File: src/rtl/uvc_payload_gen.sv
// UVC payload generator: packs YUY2 test-pattern frames into 12-byte-header UVC payloads,
// one frame per SOF slot, for the USB video endpoint TX FIFO.
//
// state | meaning
// IDLE  | waiting for an enabled frame slot (sof_cnt == 0)
// HDR   | emitting the 12 header bytes of a payload
// DATA  | emitting pixel bytes of the current payload
module uvc_payload_gen #(
  parameter int WIDTH          = 640,
  parameter int HEIGHT         = 480,
  parameter int PAYLOAD_SIZE   = 1024,
  parameter int HDR_LEN        = 12,
  parameter int FRAME_INTERVAL = 104,
  parameter int SCROLL_STEP    = 4
) (
  input  logic        CLK_I,
  input  logic        RST_I,
  input  logic        SOF_I,
  input  logic        ENABLE_I,
  input  logic [1:0]  MODE_I,
  input  logic        FIFO_AFULL_I,
  input  logic        FIFO_EMPTY_I,
  output logic [7:0]  DATA_O,
  output logic        DVAL_O,
  output logic        SOP_O,
  output logic        EOF_O,
  output logic [15:0] FRAME_CNT_O,
  output logic [7:0]  SKIP_CNT_O
);

  localparam logic [31:0] FRAME_BYTES = 32'(WIDTH * HEIGHT * 2);
  localparam int DATA_MAX = PAYLOAD_SIZE - HDR_LEN;
  localparam int PW       = $clog2(PAYLOAD_SIZE + 1);
  localparam int CW       = $clog2(WIDTH) + 1;
  localparam int FW       = (FRAME_INTERVAL > 1) ? $clog2(FRAME_INTERVAL) : 1;
  localparam int BAR_W    = WIDTH / 8;

  typedef enum logic [1:0] {ST_IDLE, ST_HDR, ST_DATA} state_t;

  state_t          state_q, state_d;
  logic            sof_d0_q, sof_d0_d, sof_d1_q, sof_d1_d;
  logic [FW-1:0]   sof_cnt_q, sof_cnt_d;
  logic [2:0]      ufr_cnt_q, ufr_cnt_d;
  logic [10:0]     sof_num_q, sof_num_d;
  logic [31:0]     pts_q, pts_d;
  logic [3:0]      hdr_idx_q, hdr_idx_d;
  logic [31:0]     remain_q, remain_d;
  logic [PW-1:0]   pay_left_q, pay_left_d;
  logic [CW-1:0]   col_q, col_d;
  logic [1:0]      phase_q, phase_d;
  logic [CW-1:0]   off_q, off_d;
  logic            fid_q, fid_d;
  logic [15:0]     frame_cnt_q, frame_cnt_d;
  logic [7:0]      skip_cnt_q, skip_cnt_d;
  logic [31:0]     pts_l_q, pts_l_d;
  logic [10:0]     sof_l_q, sof_l_d;
  logic [1:0]      mode_l_q, mode_l_d;
  logic [7:0]      data_q, data_d;
  logic            dval_q, dval_d;
  logic            sop_q, sop_d;
  logic            eof_q, eof_d;

  logic            sof_rise;
  logic            last_pay;
  logic [PW-1:0]   pay_len;
  logic [7:0]      hdr_byte;
  logic [CW-1:0]   pos_sum, pos;
  logic [2:0]      bar_idx;
  logic [7:0]      bar_y, bar_u, bar_v;
  logic [7:0]      pix_y, pix_u, pix_v, pix_byte;
  logic [CW-1:0]   off_sum;

  assign sof_rise = sof_d0_q & ~sof_d1_q;

  // Remaining bytes do not change during a header, so the EOF bit can be derived live.
  assign last_pay = (remain_q <= 32'(DATA_MAX));
  assign pay_len  = last_pay ? remain_q[PW-1:0] : PW'(DATA_MAX);

  always_comb begin
    hdr_byte = 8'h00;
    case (hdr_idx_q)
      4'd0:        hdr_byte = 8'(HDR_LEN);
      4'd1:        hdr_byte = 8'h8C | {6'b0, last_pay, fid_q};
      4'd2, 4'd6:  hdr_byte = pts_l_q[7:0];
      4'd3, 4'd7:  hdr_byte = pts_l_q[15:8];
      4'd4, 4'd8:  hdr_byte = pts_l_q[23:16];
      4'd5, 4'd9:  hdr_byte = pts_l_q[31:24];
      4'd10:       hdr_byte = sof_l_q[7:0];
      4'd11:       hdr_byte = {5'b0, sof_l_q[10:8]};
      default:     hdr_byte = 8'h00;
    endcase
  end

  always_comb begin
    pos_sum = col_q + ((mode_l_q == 2'd1) ? off_q : '0);
    pos     = (pos_sum >= CW'(WIDTH)) ? pos_sum - CW'(WIDTH) : pos_sum;
    bar_idx = 3'd0;
    for (int k = 1; k < 8; k++) begin
      if (pos >= CW'(k * BAR_W)) bar_idx = bar_idx + 3'd1;
    end
  end

  always_comb begin
    bar_y = 8'd16;
    bar_u = 8'd128;
    bar_v = 8'd128;
    case (bar_idx)
      3'd0: begin bar_y = 8'd235; bar_u = 8'd128; bar_v = 8'd128; end
      3'd1: begin bar_y = 8'd210; bar_u = 8'd16;  bar_v = 8'd146; end
      3'd2: begin bar_y = 8'd170; bar_u = 8'd166; bar_v = 8'd16;  end
      3'd3: begin bar_y = 8'd145; bar_u = 8'd54;  bar_v = 8'd34;  end
      3'd4: begin bar_y = 8'd106; bar_u = 8'd202; bar_v = 8'd222; end
      3'd5: begin bar_y = 8'd81;  bar_u = 8'd90;  bar_v = 8'd240; end
      3'd6: begin bar_y = 8'd41;  bar_u = 8'd240; bar_v = 8'd110; end
      default: begin bar_y = 8'd16; bar_u = 8'd128; bar_v = 8'd128; end
    endcase
  end

  always_comb begin
    pix_y = bar_y;
    pix_u = 8'd128;
    pix_v = 8'd128;
    case (mode_l_q)
      2'd0, 2'd1: begin pix_y = bar_y; pix_u = bar_u; pix_v = bar_v; end
      2'd2:       pix_y = 8'(col_q);
      default:    pix_y = frame_cnt_q[7:0];
    endcase
    case (phase_q)
      2'd0, 2'd2: pix_byte = pix_y;
      2'd1:       pix_byte = pix_u;
      default:    pix_byte = pix_v;
    endcase
  end

  assign off_sum = off_q + CW'(SCROLL_STEP % WIDTH);

  always_comb begin
    sof_d0_d    = SOF_I;
    sof_d1_d    = sof_d0_q;
    sof_cnt_d   = sof_cnt_q;
    ufr_cnt_d   = ufr_cnt_q;
    sof_num_d   = sof_num_q;
    pts_d       = pts_q + 32'd1;
    state_d     = state_q;
    hdr_idx_d   = hdr_idx_q;
    remain_d    = remain_q;
    pay_left_d  = pay_left_q;
    col_d       = col_q;
    phase_d     = phase_q;
    off_d       = off_q;
    fid_d       = fid_q;
    frame_cnt_d = frame_cnt_q;
    skip_cnt_d  = skip_cnt_q;
    pts_l_d     = pts_l_q;
    sof_l_d     = sof_l_q;
    mode_l_d    = mode_l_q;
    data_d      = data_q;
    dval_d      = 1'b0;
    sop_d       = 1'b0;
    eof_d       = 1'b0;

    if (sof_rise) begin
      sof_cnt_d = (sof_cnt_q == FW'(FRAME_INTERVAL - 1)) ? '0 : sof_cnt_q + FW'(1);
      ufr_cnt_d = ufr_cnt_q + 3'd1;
      if (ufr_cnt_q == 3'd7) sof_num_d = sof_num_q + 11'd1;
    end

    case (state_q)
      ST_IDLE: begin
        if (sof_rise && (sof_cnt_q == '0) && ENABLE_I) begin
          if (FIFO_EMPTY_I) begin
            state_d   = ST_HDR;
            hdr_idx_d = 4'd0;
            remain_d  = FRAME_BYTES;
            col_d     = '0;
            phase_d   = 2'd0;
            pts_l_d   = pts_q;
            sof_l_d   = sof_num_q;
            mode_l_d  = MODE_I;
          end else if (skip_cnt_q != 8'hFF) begin
            skip_cnt_d = skip_cnt_q + 8'd1;
          end
        end
      end
      ST_HDR: begin
        if (!FIFO_AFULL_I) begin
          dval_d = 1'b1;
          sop_d  = (hdr_idx_q == 4'd0);
          data_d = hdr_byte;
          if (hdr_idx_q == 4'd11) begin
            state_d    = ST_DATA;
            pay_left_d = pay_len;
          end else begin
            hdr_idx_d = hdr_idx_q + 4'd1;
          end
        end
      end
      ST_DATA: begin
        if (!FIFO_AFULL_I) begin
          dval_d     = 1'b1;
          data_d     = pix_byte;
          remain_d   = remain_q - 32'd1;
          pay_left_d = pay_left_q - PW'(1);
          phase_d    = phase_q + 2'd1;
          if (phase_q == 2'd3) col_d = (col_q == CW'(WIDTH - 2)) ? '0 : col_q + CW'(2);
          if (pay_left_q == PW'(1)) begin
            if (remain_q == 32'd1) begin
              state_d     = ST_IDLE;
              eof_d       = 1'b1;
              fid_d       = ~fid_q;
              frame_cnt_d = frame_cnt_q + 16'd1;
              off_d       = (off_sum >= CW'(WIDTH)) ? off_sum - CW'(WIDTH) : off_sum;
            end else begin
              state_d   = ST_HDR;
              hdr_idx_d = 4'd0;
            end
          end
        end
      end
      default: state_d = ST_IDLE;
    endcase
  end

  always_ff @(posedge CLK_I) begin
    if (RST_I) begin
      state_q     <= ST_IDLE;
      sof_d0_q    <= 1'b0;
      sof_d1_q    <= 1'b0;
      sof_cnt_q   <= '0;
      ufr_cnt_q   <= 3'd0;
      sof_num_q   <= 11'd0;
      pts_q       <= 32'd0;
      hdr_idx_q   <= 4'd0;
      remain_q    <= 32'd0;
      pay_left_q  <= '0;
      col_q       <= '0;
      phase_q     <= 2'd0;
      off_q       <= '0;
      fid_q       <= 1'b0;
      frame_cnt_q <= 16'd0;
      skip_cnt_q  <= 8'd0;
      pts_l_q     <= 32'd0;
      sof_l_q     <= 11'd0;
      mode_l_q    <= 2'd0;
      data_q      <= 8'd0;
      dval_q      <= 1'b0;
      sop_q       <= 1'b0;
      eof_q       <= 1'b0;
    end else begin
      state_q     <= state_d;
      sof_d0_q    <= sof_d0_d;
      sof_d1_q    <= sof_d1_d;
      sof_cnt_q   <= sof_cnt_d;
      ufr_cnt_q   <= ufr_cnt_d;
      sof_num_q   <= sof_num_d;
      pts_q       <= pts_d;
      hdr_idx_q   <= hdr_idx_d;
      remain_q    <= remain_d;
      pay_left_q  <= pay_left_d;
      col_q       <= col_d;
      phase_q     <= phase_d;
      off_q       <= off_d;
      fid_q       <= fid_d;
      frame_cnt_q <= frame_cnt_d;
      skip_cnt_q  <= skip_cnt_d;
      pts_l_q     <= pts_l_d;
      sof_l_q     <= sof_l_d;
      mode_l_q    <= mode_l_d;
      data_q      <= data_d;
      dval_q      <= dval_d;
      sop_q       <= sop_d;
      eof_q       <= eof_d;
    end
  end

  assign DATA_O      = data_q;
  assign DVAL_O      = dval_q;
  assign SOP_O       = sop_q;
  assign EOF_O       = eof_q;
  assign FRAME_CNT_O = frame_cnt_q;
  assign SKIP_CNT_O  = skip_cnt_q;

endmodule

File: config.mk
export PLATFORM = ihp-sg13g2
export DESIGN_NAME = uvc_payload_gen
export DESIGN_NICKNAME = d
export VERILOG_FILES = /design/src/rtl/uvc_payload_gen.sv
export SDC_FILE = /design/constraint.sdc
export NUM_CORES = 1
export LEC_CHECK = 0
export BUFFER_PORTS_ARGS = -buffer_cell sg13g2_buf_2
export CAP_MARGIN = 5
export CORE_MARGIN = 20
export CORE_UTILIZATION = 60
export DETAILED_ROUTE_END_ITERATION = 8
export GPL_ROUTABILITY_DRIVEN = 0
export PLACE_DENSITY = 0.92
export SETUP_SLACK_MARGIN = 0.15
export SLEW_MARGIN = 20
export SYNTH_ARGS = -nofsm -noshare
export SYNTH_HDL_FRONTEND = slang
export SYNTH_SLANG_ARGS = --single-unit
File: constraint.sdc
create_clock -name CLK_I -period 4.37 [get_ports CLK_I]
set_clock_uncertainty 0.2 [all_clocks]
set_input_delay 1.311 -clock CLK_I [delete_from_list [all_inputs] [get_ports CLK_I]]
set_output_delay 1.311 -clock CLK_I [all_outputs]
set_load 0.01 [all_outputs]
## Word level (Yosys, flattened, before mapping)

Cells that the tools add are included.

- Output and inout bits: 35
- Word-level logic and storage cells: 192
- Flip-flop bits (word level): 209
- Input bits: 8

- Mux-type cells: 59
- Eq/ne operators: 39
- Reductions and logical operators: 31
- Add/sub/neg operators: 21
- Bitwise operators: 9
- Magnitude comparators: 10

Operator list:

| cell | number |
|---|---|
| 2-to-1 mux 11 bit | 12 |
| 2-to-1 mux 32 bit | 3 |
| case mux 8 bit (6 select lines) | 2 |
| case mux 32 bit (2 select lines) | 1 |
| case mux 8 bit (8 select lines) | 1 |
| case mux 8 bit (7 select lines) | 1 |
| case mux 8 bit (2 select lines) | 3 |
| case mux 11 bit (2 select lines) | 2 |
| greater-or-equal comparator 11 x 10 -> 1 bit, second input constant | 3 |
| greater-or-equal comparator 11 x 9 -> 1 bit, second input constant | 3 |
| adder 32 x 1 -> 32 bit, second input constant | 1 |
| == test 32 x 1 -> 1 bit, second input constant | 1 |
| less-or-equal comparator 32 x 10 -> 1 bit, second input constant | 1 |
| 2-to-1 mux 8 bit | 4 |
| subtractor 32 x 1 -> 32 bit, second input constant | 1 |
| 2-to-1 mux 4 bit | 7 |
| greater-or-equal comparator 11 x 8 -> 1 bit, second input constant | 2 |
| subtractor 11 x 10 -> 11 bit, second input constant | 2 |
| adder 3 x 1 -> 3 bit, second input constant | 7 |
| 2-to-1 mux 2 bit | 9 |
| 2-to-1 mux 3 bit | 6 |
| inequality test 2 bit, second input constant | 9 |
| adder 16 x 1 -> 16 bit, second input constant | 1 |
| == test 4 x 3 -> 1 bit, second input constant | 4 |
| other kinds (45) | 83 |

## Logic depth before layout (Yosys ltp)

Gate-level depths: netlist of run 1.

- Depth in word-level cells: 25
- Gate-level depth with buffers: 17
- Mapped depth without buffers: 12

## Worst setup path before layout of run 1

Ideal clock, no wire load.

- Path kind: in2reg
- Start point: in FIFO_AFULL_I
- End point: reg frame_cnt_q[15] (netlist: FRAME_CNT_O[15])
- Stages: 15
- Arrival time: 3,106 ps
- Buffers on the path: 4
- Library setup time: 122 ps
- Required time: 4,048 ps
- Path slack: 941 ps
- Cell sequence: buf_1 > nor2_2 > and4_1 > buf_1 > and2_1 > buf_2 > and4_1 > and4_1 > and4_1 > buf_1 > and4_1 > and2_1 > nand3_1 > xor2_1 > nor2_1

- Longest elaborated chain between the ends: 2

Ends and longest elaborated chain:

| element | line | source |
|---|---|---|
| start, declared | 21 | `input logic FIFO_AFULL_I,` |
| inverter 1 bit (no source line) | -- |  |
| AND reduction 4 bit (no source line) | -- |  |
| end signal, assigned | 264 | `frame_cnt_q <= frame_cnt_d;` |
| end, declared | 53 | `logic [15:0] frame_cnt_q, frame_cnt_d;` |

Every way passes these cells.
A chain may end at the register's enable or synchronous reset.

## Final worst setup path of run 1

- Start point: in ENABLE_I
- End point: reg remain_q[31]

- Longest elaborated chain between the ends: 3

Ends and longest elaborated chain:

| element | line | source |
|---|---|---|
| start, declared | 19 | `input logic ENABLE_I,` |
| logical AND 1 bit | 170 | `if (sof_rise && (sof_cnt_q == '0) && ENABLE_I) begin` |
| inequality test 2 bit (no source line) | -- |  |
| AND reduction 4 bit (no source line) | -- |  |
| end signal, assigned | 258 | `remain_q <= remain_d;` |
| end, declared | 47 | `logic [31:0] remain_q, remain_d;` |

Every way passes these cells.

==> results.json, run 1 <==
{
  "status": "finished, final reports clean",
  "syn_avg_cell_area_um2": 15.0,
  "number_of_filler_cells_placed_in_the_layout": 1598,
  "worst_setup_hold_path_clk_slew_ns": 0.03,
  "startpoint_of_the_most_critical_setup_path": "ENABLE_I",
  "clk_path_buf_depth": 3,
  "grt_start_max_net_pins": 9,
  "final_period_minus_worst_setup_slack_ns": 3.33,
  "buffer_ports.inserted": 42,
  "num-nets-final": 1722,
  "worst_hold_startpoint": "sof_d0_q",
  "dp_worst_setup_slack_ns": 0.804,
  "tritoncts.num_buffers": 31,
  "overall_power_consumption_mw": 4.35,
  "numClockSinks": 206,
  "placedInstanceArea_um2": 23600,
  "effective_utilization_at_floorplan_pct": 62.2,
  "die_area_um2": 53600,
  "worst_reg2reg_path_startpoint": "off_q[7]",
  "finalSetupTns_ns": 0,
  "ff_latch_area_um2": 10100,
  "ys_warn_count": 1,
  "max_cap_violations": 0,
  "antenna_violating_nets_post_route": 0,
  "seq_area_frac_synth_pct": 45.9,
  "postCtsHoldBufs": 0,
  "fin_area_um2": 24900,
  "num_antenna_cells": 0,
  "unrepaired_setup_endpoints_after_global_routing": "no",
  "setup.worst_path.start_class": "input port",
  "grt_first_pass_wirelength_um": 67000,
  "detail_route.wirelength_um": 41400,
  "rows": 49,
  "cts_root_buf": "buf_8",
  "setup.worst_path.end_class": "flip-flop",
  "cts-htree-levels": 2,
  "grt_usage_pct": 10.0,
  "die_w_um": 231,
  "timing.critical_path.cells": "buf_2, nand3_1, nor3_1, and2_1, or2_1, nand3_1, nor4_1, nand2b_1, nor3_1, xnor2_1, nor2_1",
  "cp_data_arrival_time_ns": 3.31,
  "tritoncts": "built",
  "via_count_of_the_first_global_routing_pass": 10500,
  "hold_violations": 0,
  "slew-limit-headroom_pct": 78.4,
  "fmax_mhz": 300,
  "setup_viol": 0,
  "chipHeight_um": 231,
  "clk_latency_ns": 0.30,
  "yosys_register_bits": 206,
  "post_cts.resized_instances": 0,
  "core_area_um2": 35400,
  "utilization_pct": 70.5,
  "fanout_violations": 0,
  "drt_wl_cell_um": 24.1,
  "leakage_nw": 788,
  "hold_path_class": "flip-flop to flip-flop",
  "taps": 0,
  "floorplan.io_pins": 43,
  "drive_above_1_share_pct": 4.96,
  "worst-path-max-fanout": 7,
  "type_of_the_setup_path_with_the_least_slack": "input port to flip-flop",
  "post_drt_via_cell_ratio": 6.35,
  "synth.distinct_cells": 32,
  "crit_path_max_incr_delay_ns": 0.31,
  "flow.area_growth_from_synthesis_pct": 13.4,
  "number_of_antenna_violations_at_the_first_check_in_global_routing": 0,
  "drt-pass1-iter-count": 5,
  "multi_input_comb_area_um2": 10700,
  "syn-instance-count": 1467,
  "cts_setup_buffers": 0,
  "power.density_nw_per_um2": 175,
  "post-dp-hpwl_um": 30400,
  "dr_total_vias": 10900,
  "vdd_ir_drop_max_mv": 2.40,
  "syn_area_um2": 22000,
  "timing_worst_slew_pin_value_ns": 0.541,
  "remaining_drc_errors": 0,
  "maxSlewViolCount": 0,
  "detailedRoute.firstIterationViolations": 808,
  "crit_slowest_cell": "nor4_1",
  "cp.required_ns": 4.35,
  "timing.final.ws_setup_ns": 1.04,
  "layout_worst_path_cycle_share_pct": 76.2,
  "total_overflow_reported_by_the_global_router": 0
}
-- cells by family (layout without fill, tap and decap cells) --
| kind of cell | Yosys count | in the layout | share of synthesized area [%] |
|---|---|---|---|
| compound gates | 272 | 272 | 12.3 |
| xor+xnor | 119 | 119 | 7.85 |
| buf+inv | 171 | 214 | 5.59 |
| flops | 206 | 206 | 45.9 |
| mux | 16 | 16 | 1.32 |
| other cells | 1 | 206 | 0.0330 |
| simple gates | 682 | 682 | 27.0 |
-- sequential cells by signal, indices dropped and copies added, names as in the netlist, 8 cells and up --
register	flops
SKIP_CNT_O	8
pay_left_q	11
sof_l_q	11
off_q	9
DATA_O	8
pts_q	32
sof_num_q	11
pts_l_q	32
col_q	10
FRAME_CNT_O	16
remain_q	32
-- routing by layer --
metal / global-route usage (%) / routed length [µm] / vias to the layer above / part of all wire [%]
Metal2: 26.7 / 22100 / 4935 / 54
Metal3: 14.1 / 16700 / 486 / 40
Metal1: - / - / 5452 / -
Metal5: 0 / 38 / - / 0.092
Metal4: 0.753 / 2480 / 13 / 6.0
-- cells in the final DEF (no fill, tap or decap), drive strengths merged --
cell    count
and3       16
or4         8
nor4       22
buf       168
o21ai      84
inv        46
xnor2      73
or2        20
nor2      177
nand2     188
and2       37
or3         9
a21oi     114
nand2b     18
nand4      33
nor3       47
tiehi     206
a221oi     23
dfrbpq    206
nor2b      24
nand3      62
a22oi      37
a21o       14
xor2       46
nand3b      7
and4       14
mux2       16
-- Yosys cell counts --
cell      count  area share (%)
a21o_1       14            0.81
a21oi_1     114             4.7
a221oi_1     23             1.5
a22oi_1      37             1.8
and2_1       37             1.5
and3_1       16            0.92
and4_1       14            0.92
buf_1       101             3.3
buf_2        22            0.91
buf_4         2            0.13
buf_8         1            0.11
dfrbpq_1    206              46
inv_1        45             1.1
mux2_1       16             1.3
nand2_1     188             6.2
nand2b_1     18            0.74
nand3_1      62             2.6
nand3b_1      7            0.40
nand4_1      33             1.6
nor2_1      174             5.7
nor2_2        3            0.15
nor2b_1      24            0.99
nor3_1       47             1.9
nor4_1       16            0.79
nor4_2        6            0.59
o21ai_1      84             3.5
or2_1        20            0.82
or3_1         9            0.52
or4_1         8            0.53
tiehi         1           0.033
xnor2_1      73             4.8
xor2_1       46             3.0
-- power by group --
group	internal (mW)	switching [mW]	total, mW
sequential	2.59	0.0187	2.61
combinational	0.0629	0.134	0.197
clock	1.01	0.537	1.55
total	3.66	0.690	4.35
-- layout make-up --
cell class	count	share of cell area, %
clock buffers	33	5.56
clock inverters	1	0.0291
inverters	45	0.982
multi-input cells	1089	42.7
flip-flops and latches	206	40.5
tie cells	206	5.99
repair buffers	135	4.23
-- path summary, 6_finish.rpt --
check / end / slack (ns) / cells after the start
worst max-delay path: remain_q[31] / 1.04 / 11
worst min-delay path: sof_d1_q / 0.07 / 1
worst max register to register: DATA_O[6] / 1.21 / 15
worst min register to register: sof_d1_q / 0.07 / 1
-- metrics by stage --
step | instances | hold WS, ns
finish | 1715 | 0.0720
global route | 1715 | 0.0846
CTS | 1715 | 0.0738
detailed placement | 1681 | 0.0652
global placement | 1681 | 0.0616
floorplan | 1672 | 0.0546
-- worst max-delay path, delay by kind of cell --
kind,cells,cell delay (ns)
xor gates and xnor gates,1,0.14
buffers and inverters,1,0.06
and+or+nand+nor,9,1.80
(Power assumes the default switching activity.)
==> run 2, diff against run 1 <==
==> constraint.sdc (replaced) <==
create_clock -name CLK_I -period 3.3 [get_ports CLK_I]
set_clock_uncertainty 0.2 [all_clocks]
set_input_delay 0.99 -clock CLK_I [delete_from_list [all_inputs] [get_ports CLK_I]]
set_output_delay 0.99 -clock CLK_I [all_outputs]
set_load 0.01 [all_outputs]
==> run 2 against run 1 <==
Register-to-register slack got worse by 0.88 ns. Total power rose by 32%. Global-route usage rose by 0.068 points. Via count increased by 0.49%. Die area did not move. Combinational power is 31% higher. Worst setup slack worse by 0.71 ns. Cell count rose by 0.99%. Critical path depth up 3. Hold slack gained 0.0024 ns. First-iteration DRC count rose by 1.7%. Largest power group unchanged.
==> results.json, run 2 (same netlist as run 1, synthesis figures left out) <==
{
  "status": "finished, final reports clean",
  "worst-path-max-fanout": 8,
  "grt_start_max_net_pins": 9,
  "effective_utilization_at_floorplan_pct": 62.2,
  "setup.worst_path.end_class": "flip-flop",
  "chipHeight_um": 231,
  "timing.critical_path.cells": "nand2b_1, buf_1, buf_1, nor2_1, nand4_1, a22oi_1, xnor2_1, mux2_1, and3_1, nor4_1, nand3_1, nor4_2, nor4_1, o21ai_1",
  "flow.area_growth_from_synthesis_pct": 14.1,
  "number_of_filler_cells_placed_in_the_layout": 1592,
  "dr_total_vias": 10900,
  "post_drt_via_cell_ratio": 6.32,
  "critical_path.top_delay_family": "simple AND/OR/NAND/NOR gates",
  "die_w_um": 231,
  "clk_path_buf_depth": 3,
  "number_of_antenna_violations_at_the_first_check_in_global_routing": 0,
  "grt_usage_pct": 10.1,
  "fanout_violations": 0,
  "detailedRoute.firstIterationViolations": 822,
  "slew-limit-headroom_pct": 78.2,
  "taps": 0,
  "num_antenna_cells": 0,
  "rr_worst_depth": 14,
  "setup.worst_path.start_class": "flip-flop",
  "floorplan.io_pins": 43,
  "setup_viol": 0,
  "min_path_cells": 1,
  "core_area_um2": 35400,
  "via_count_of_the_first_global_routing_pass": 10500,
  "final_cell_mix": "dfrbpq_1, tiehi, nand2_1, nor2_1, a21oi_1",
  "grt_first_pass_wirelength_um": 67000,
  "path_buf_inv": 2,
  "remaining_drc_errors": 0,
  "post-dp-hpwl_um": 31800,
  "maxSlewViolCount": 0,
  "tritoncts": "built",
  "antenna_violating_nets_post_route": 0,
  "clk_latency_ns": 0.30,
  "type_of_the_setup_path_with_the_least_slack": "flip-flop to flip-flop",
  "tritoncts.num_buffers": 31,
  "largest_registers": "pts_l_q: 32 flops, pts_q: 32 flops, remain_q: 32 flops",
  "reg_to_reg_endpoint": "DATA_O[2]",
  "die_area_um2": 53600,
  "worst_hold_startpoint": "sof_d0_q",
  "drt-pass1-iter-count": 4,
  "crit_path_max_incr_delay_ns": 0.28,
  "worst_hold_path.endpoint": "sof_d1_q",
  "numClockSinks": 206,
  "cp_data_arrival_time_ns": 2.93,
  "drt_wl_cell_um": 24.1,
  "num-nets-final": 1739,
  "unrepaired_setup_endpoints_after_global_routing": "no",
  "regToRegSetupSlack_ns": 0.33,
  "cts_root_buf": "buf_8",
  "final_period_minus_worst_setup_slack_ns": 2.97,
  "cp.required_ns": 3.27,
  "drive_above_1_share_pct": 5.14,
  "rows": 49,
  "fmax_mhz": 337,
  "postCtsHoldBufs": 0,
  "crit_slowest_cell": "dfrbpq_1",
  "hold_violations": 0,
  "buffer_ports.inserted": 42,
  "detail_route.wirelength_um": 41800,
  "power.density_nw_per_um2": 230,
  "leakage_nw": 782,
  "total_overflow_reported_by_the_global_router": 0,
  "layout_worst_path_cycle_share_pct": 89.9,
  "hold_path_class": "flip-flop to flip-flop",
  "cts-htree-levels": 2,
  "finalSetupTns_ns": 0,
  "worst_setup_hold_path_clk_slew_ns": 0.03,
  "timing_worst_slew_pin_value_ns": 0.546,
  "vdd_ir_drop_max_mv": 3.04,
  "max_cap_violations": 0,
  "overall_power_consumption_mw": 5.76,
  "worst_reg2reg_path_startpoint": "mode_l_q[0]"
}
-- run 2: cell types whose count changed in the layout (fill, tap and decap cells not counted) --
cell / before / now
buf_1: 93 / 107
buf_2: 42 / 44
buf_8: 5 / 6
nor2b_1: 24 / 23
nor2b_2: 0 / 1
-- run 2: how the worst max path moves through the flow --
stage | start | to | slack (ns) | cells past startpoint
after floorplan | FIFO_AFULL_I | FRAME_CNT_O[15] | 0.19 | 15
after global placement | ENABLE_I | remain_q[27] | 0.30 | 11
after detailed placement | ENABLE_I | remain_q[31] | 0.14 | 11
after CTS | mode_l_q[0] | DATA_O[6] | 0.22 | 15
after global routing | mode_l_q[0] | DATA_O[6] | 0.14 | 13
final | mode_l_q[0] | DATA_O[2] | 0.33 | 14
-- run 2: metal layers --
| layer | routed length (µm) | up-vias | track usage (%) | share of wire [%] |
|---|---|---|---|---|
| Metal1 | - | 5486 | - | - |
| Metal2 | 22300 | 4969 | 27.0 | 53 |
| Metal3 | 16700 | 482 | 14.3 | 40 |
| Metal4 | 2800 | 2 | 0.486 | 6.7 |
| Metal5 | 12 | - | 0 | 0.029 |
-- run 2: layout make-up --
cell class / count / area, µm² / share of cell area (%)
Inverter: 45 / 245 / 0.976
Clock inverter: 1 / 7.26 / 0.0289
Multi-Input combinational cell: 1089 / 10700 / 42.5
Tie cell: 206 / 1500 / 5.96
Clock buffer: 33 / 1390 / 5.53
Timing Repair Buffer: 152 / 1200 / 4.78
Sequential cell: 206 / 10100 / 40.2
-- run 2: worst reg2reg max path, stage delays in order (launching register included) --
cell      delay, ns
dfrbpq_1       0.28
nand2b_1       0.21
buf_1          0.18
buf_1          0.17
nor2_1         0.11
nand4_1        0.13
a22oi_1        0.17
xnor2_1        0.20
mux2_1         0.20
and3_1         0.10
nor4_1         0.19
nand3_1        0.23
nor4_2         0.23
nor4_1         0.13
o21ai_1        0.11
-- run 2: repair_timing --
action,4_1_cts,5_1_grt
setup buffers,0,8
gates resized for setup,0,1
setup endpoints to repair,0,8
-- run 2: stage by stage --
| step | hold WS (ns) | util, % | cells | cell area (µm²) | worst slack, ns |
|---|---|---|---|---|---|
| 6_report | 0.0745 | 70.9 | 1732 | 25100 | 0.332 |
| 5_1_grt | 0.0893 | 70.9 | 1732 | 25100 | 0.143 |
| 4_1_cts | 0.0769 | 70.7 | 1724 | 25000 | 0.218 |
| 2_1_floorplan | 0.0546 | - | 1672 | 23500 | 0.192 |
| 3_3_place_gp | 0.0614 | 66.8 | 1690 | 23600 | 0.305 |
| 3_5_place_dp | 0.0672 | 66.8 | 1690 | 23600 | 0.138 |
-- run 2: where the power goes --
part	switching, mW	internal (mW)	total (mW)
registers	0.0238	3.43	3.45
logic	0.175	0.0839	0.259
clock network	0.713	1.34	2.05
==> run 3, diff against run 2 <==
--- a/config.mk
+++ b/config.mk
@@ -8,10 +8,10 @@
 export BUFFER_PORTS_ARGS = -buffer_cell sg13g2_buf_2
 export CAP_MARGIN = 5
 export CORE_MARGIN = 20
-export CORE_UTILIZATION = 60
+export CORE_UTILIZATION = 30
 export DETAILED_ROUTE_END_ITERATION = 8
 export GPL_ROUTABILITY_DRIVEN = 0
-export PLACE_DENSITY = 0.92
+export PLACE_DENSITY = 0.57
 export SETUP_SLACK_MARGIN = 0.15
 export SLEW_MARGIN = 20
 export SYNTH_ARGS = -nofsm -noshare
==> run 3 against run 2 <==
Global-route usage is 4.4 points lower. Clock power increased by 2%. Non-clock buffer count up 6. Die area up 80%. Largest cell class unchanged.
==> results.json, run 3 (same netlist as run 1, synthesis figures left out) <==
{
  "post_cts.resized_instances": 0,
  "p_sw_share_pct": 16.4,
  "drt_wl_cell_um": 24.4,
  "num_antenna_cells": 0,
  "timing.final.ws_setup_ns": 0.328,
  "rr_worst_depth": 15,
  "numClockSinks": 206,
  "clkPwrFrac_pct": 36.0,
  "setup_viol": 0,
  "status": "finished, final reports clean",
  "final_cell_mix": "dfrbpq_1, tiehi, nand2_1, nor2_1",
  "grt_first_pass_wirelength_um": 67500,
  "setup.worst_path.end_class": "flip-flop",
  "slew-limit-headroom_pct": 78.9,
  "detailedRoute.firstIterationViolations": 470,
  "p_switching_uw": 950,
  "timing.critical_path.cells": "buf_1, nand2b_1, a21o_1, a22oi_1, nand4_1, a221oi_1, buf_2, buf_1, nand2b_1, a21oi_1, or4_1, a22oi_1, nor4_2, nor4_1, o21ai_1",
  "num-nets-final": 1745,
  "grt_usage_pct": 5.67,
  "pwr-share-comb_pct": 4.5,
  "effective_utilization_at_floorplan_pct": 30.8,
  "path_buf_inv": 3,
  "worst_hold_path.endpoint": "sof_d1_q",
  "clk_latency_ns": 0.31,
  "seq_power_share_pct": 59.5,
  "floorplan.io_pins": 43,
  "rows": 70,
  "critical_path.top_delay_family": "simple AND/OR/NAND/NOR gates",
  "unrepaired_setup_endpoints_after_global_routing": "yes",
  "intPower_mw": 4.85,
  "maxSlewViolCount": 0,
  "crit_path_max_incr_delay_ns": 0.28,
  "type_of_the_setup_path_with_the_least_slack": "flip-flop to flip-flop",
  "cp_data_arrival_time_ns": 2.95,
  "finalSetupTns_ns": 0,
  "tritoncts.num_buffers": 31,
  "worst_hold_startpoint": "sof_d0_q",
  "cp.required_ns": 3.28,
  "reg_to_reg_endpoint": "DATA_O[2]",
  "power.density_nw_per_um2": 231,
  "dr_total_vias": 10400,
  "grt_start_max_net_pins": 9,
  "hold-worst-slack_ns": 0.0744,
  "fmax_mhz": 336,
  "remaining_drc_errors": 0,
  "core_area_um2": 71500,
  "worst-path-max-fanout": 8,
  "startpoint_of_the_most_critical_setup_path": "mode_l_q[0]",
  "antenna_violating_nets_post_route": 0,
  "max_cap_violations": 0,
  "layout_worst_path_cycle_share_pct": 90.1,
  "drive_above_1_share_pct": 5.01,
  "taps": 0,
  "detail_route.wirelength_um": 42300,
  "leakage_nw": 2980,
  "wl_metal4_um": 1350,
  "clk_path_buf_depth": 3,
  "via_count_of_the_first_global_routing_pass": 10400,
  "buffer_ports.inserted": 42,
  "setup.worst_path.start_class": "flip-flop",
  "number_of_antenna_violations_at_the_first_check_in_global_routing": 0,
  "ff_latch_area_um2": 10100,
  "tritoncts": "built",
  "final_period_minus_worst_setup_slack_ns": 2.97,
  "crit_slowest_cell": "nor4_1",
  "drt-pass1-iter-count": 5,
  "largest_registers": "pts_l_q: 32 flops, pts_q: 32 flops, remain_q: 32 flops",
  "hold_violations": 0,
  "dp_worst_setup_slack_ns": 0.157,
  "post-dp-hpwl_um": 32900,
  "total_overflow_reported_by_the_global_router": 0,
  "cts-htree-levels": 2,
  "overall_power_consumption_mw": 5.80,
  "die_w_um": 311,
  "flow.area_growth_from_synthesis_pct": 14.2,
  "timing_worst_slew_pin_value_ns": 0.530,
  "number_of_filler_cells_placed_in_the_layout": 4678,
  "chipHeight_um": 311,
  "cts_root_buf": "buf_8",
  "vdd_ir_drop_max_mv": 6.90,
  "metal2Wirelength_um": 22800,
  "regToRegSetupSlack_ns": 0.33,
  "worst_reg2reg_path_startpoint": "mode_l_q[0]",
  "post_drt_via_cell_ratio": 5.99,
  "hold_path_class": "flip-flop to flip-flop",
  "worst_setup_hold_path_clk_slew_ns": 0.03,
  "route.metal3.wl_um": 18200,
  "min_path_cells": 1,
  "multi_input_comb_area_um2": 10700,
  "fanout_violations": 0,
  "die_area_um2": 96600
}
## run 3: what timing repair did
action,4_1_cts,5_1_grt
hold endpoints to repair,0,0
setup buffers,0,10
hold buffers,0,0
endpoints found under the setup margin,0,8
## run 3: worst max-delay path by stage
stage	to	slack, ns	cells after the start
6_report	DATA_O[2]	0.33	15
5_1_grt	DATA_O[2]	0.13	13
4_1_cts	DATA_O[6]	0.25	13
3_5_place_dp	remain_q[31]	0.16	11
3_3_place_gp	remain_q[27]	0.25	11
2_1_floorplan	FRAME_CNT_O[15]	0.19	15
## run 3: power by group through the flow
stage          clock network (mW)  registers [mW]  logic, mW
6_report                     2.09            3.45      0.259
3_3_place_gp                    0            3.48      0.255
2_1_floorplan                   0            3.47      0.196
4_1_cts                      2.13            3.45      0.257
5_1_grt                      2.22            3.46      0.296
3_5_place_dp                    0            3.48      0.255
## run 3: stage by stage
stage | cells | util [%] | instance area (µm²)
2_1_floorplan | 1672 | - | 23500
3_3_place_gp | 1694 | 33.1 | 23600
3_5_place_dp | 1694 | 33.1 | 23600
4_1_cts | 1728 | 35.0 | 25000
5_1_grt | 1738 | 35.1 | 25100
6_report | 1738 | 35.1 | 25100
## run 3: final cells by class
cell class / instances / area share, %
clock buffers: 33 / 5.53
repair buffers: 158 / 4.88
flip-flops and latches: 206 / 40.2
multi-input cells: 1089 / 42.5
tie cells: 206 / 5.95
clock inverters: 1 / 0.0289
inverters: 45 / 0.975
## run 3: layer usage
layer | track usage, % | vias up | share of wire (%)
Metal5 | 0 | - | 0.028
Metal4 | 0.0219 | 2 | 3.2
Metal3 | 8.75 | 254 | 43
Metal2 | 14.5 | 4688 | 54
Metal1 | - | 5472 | -
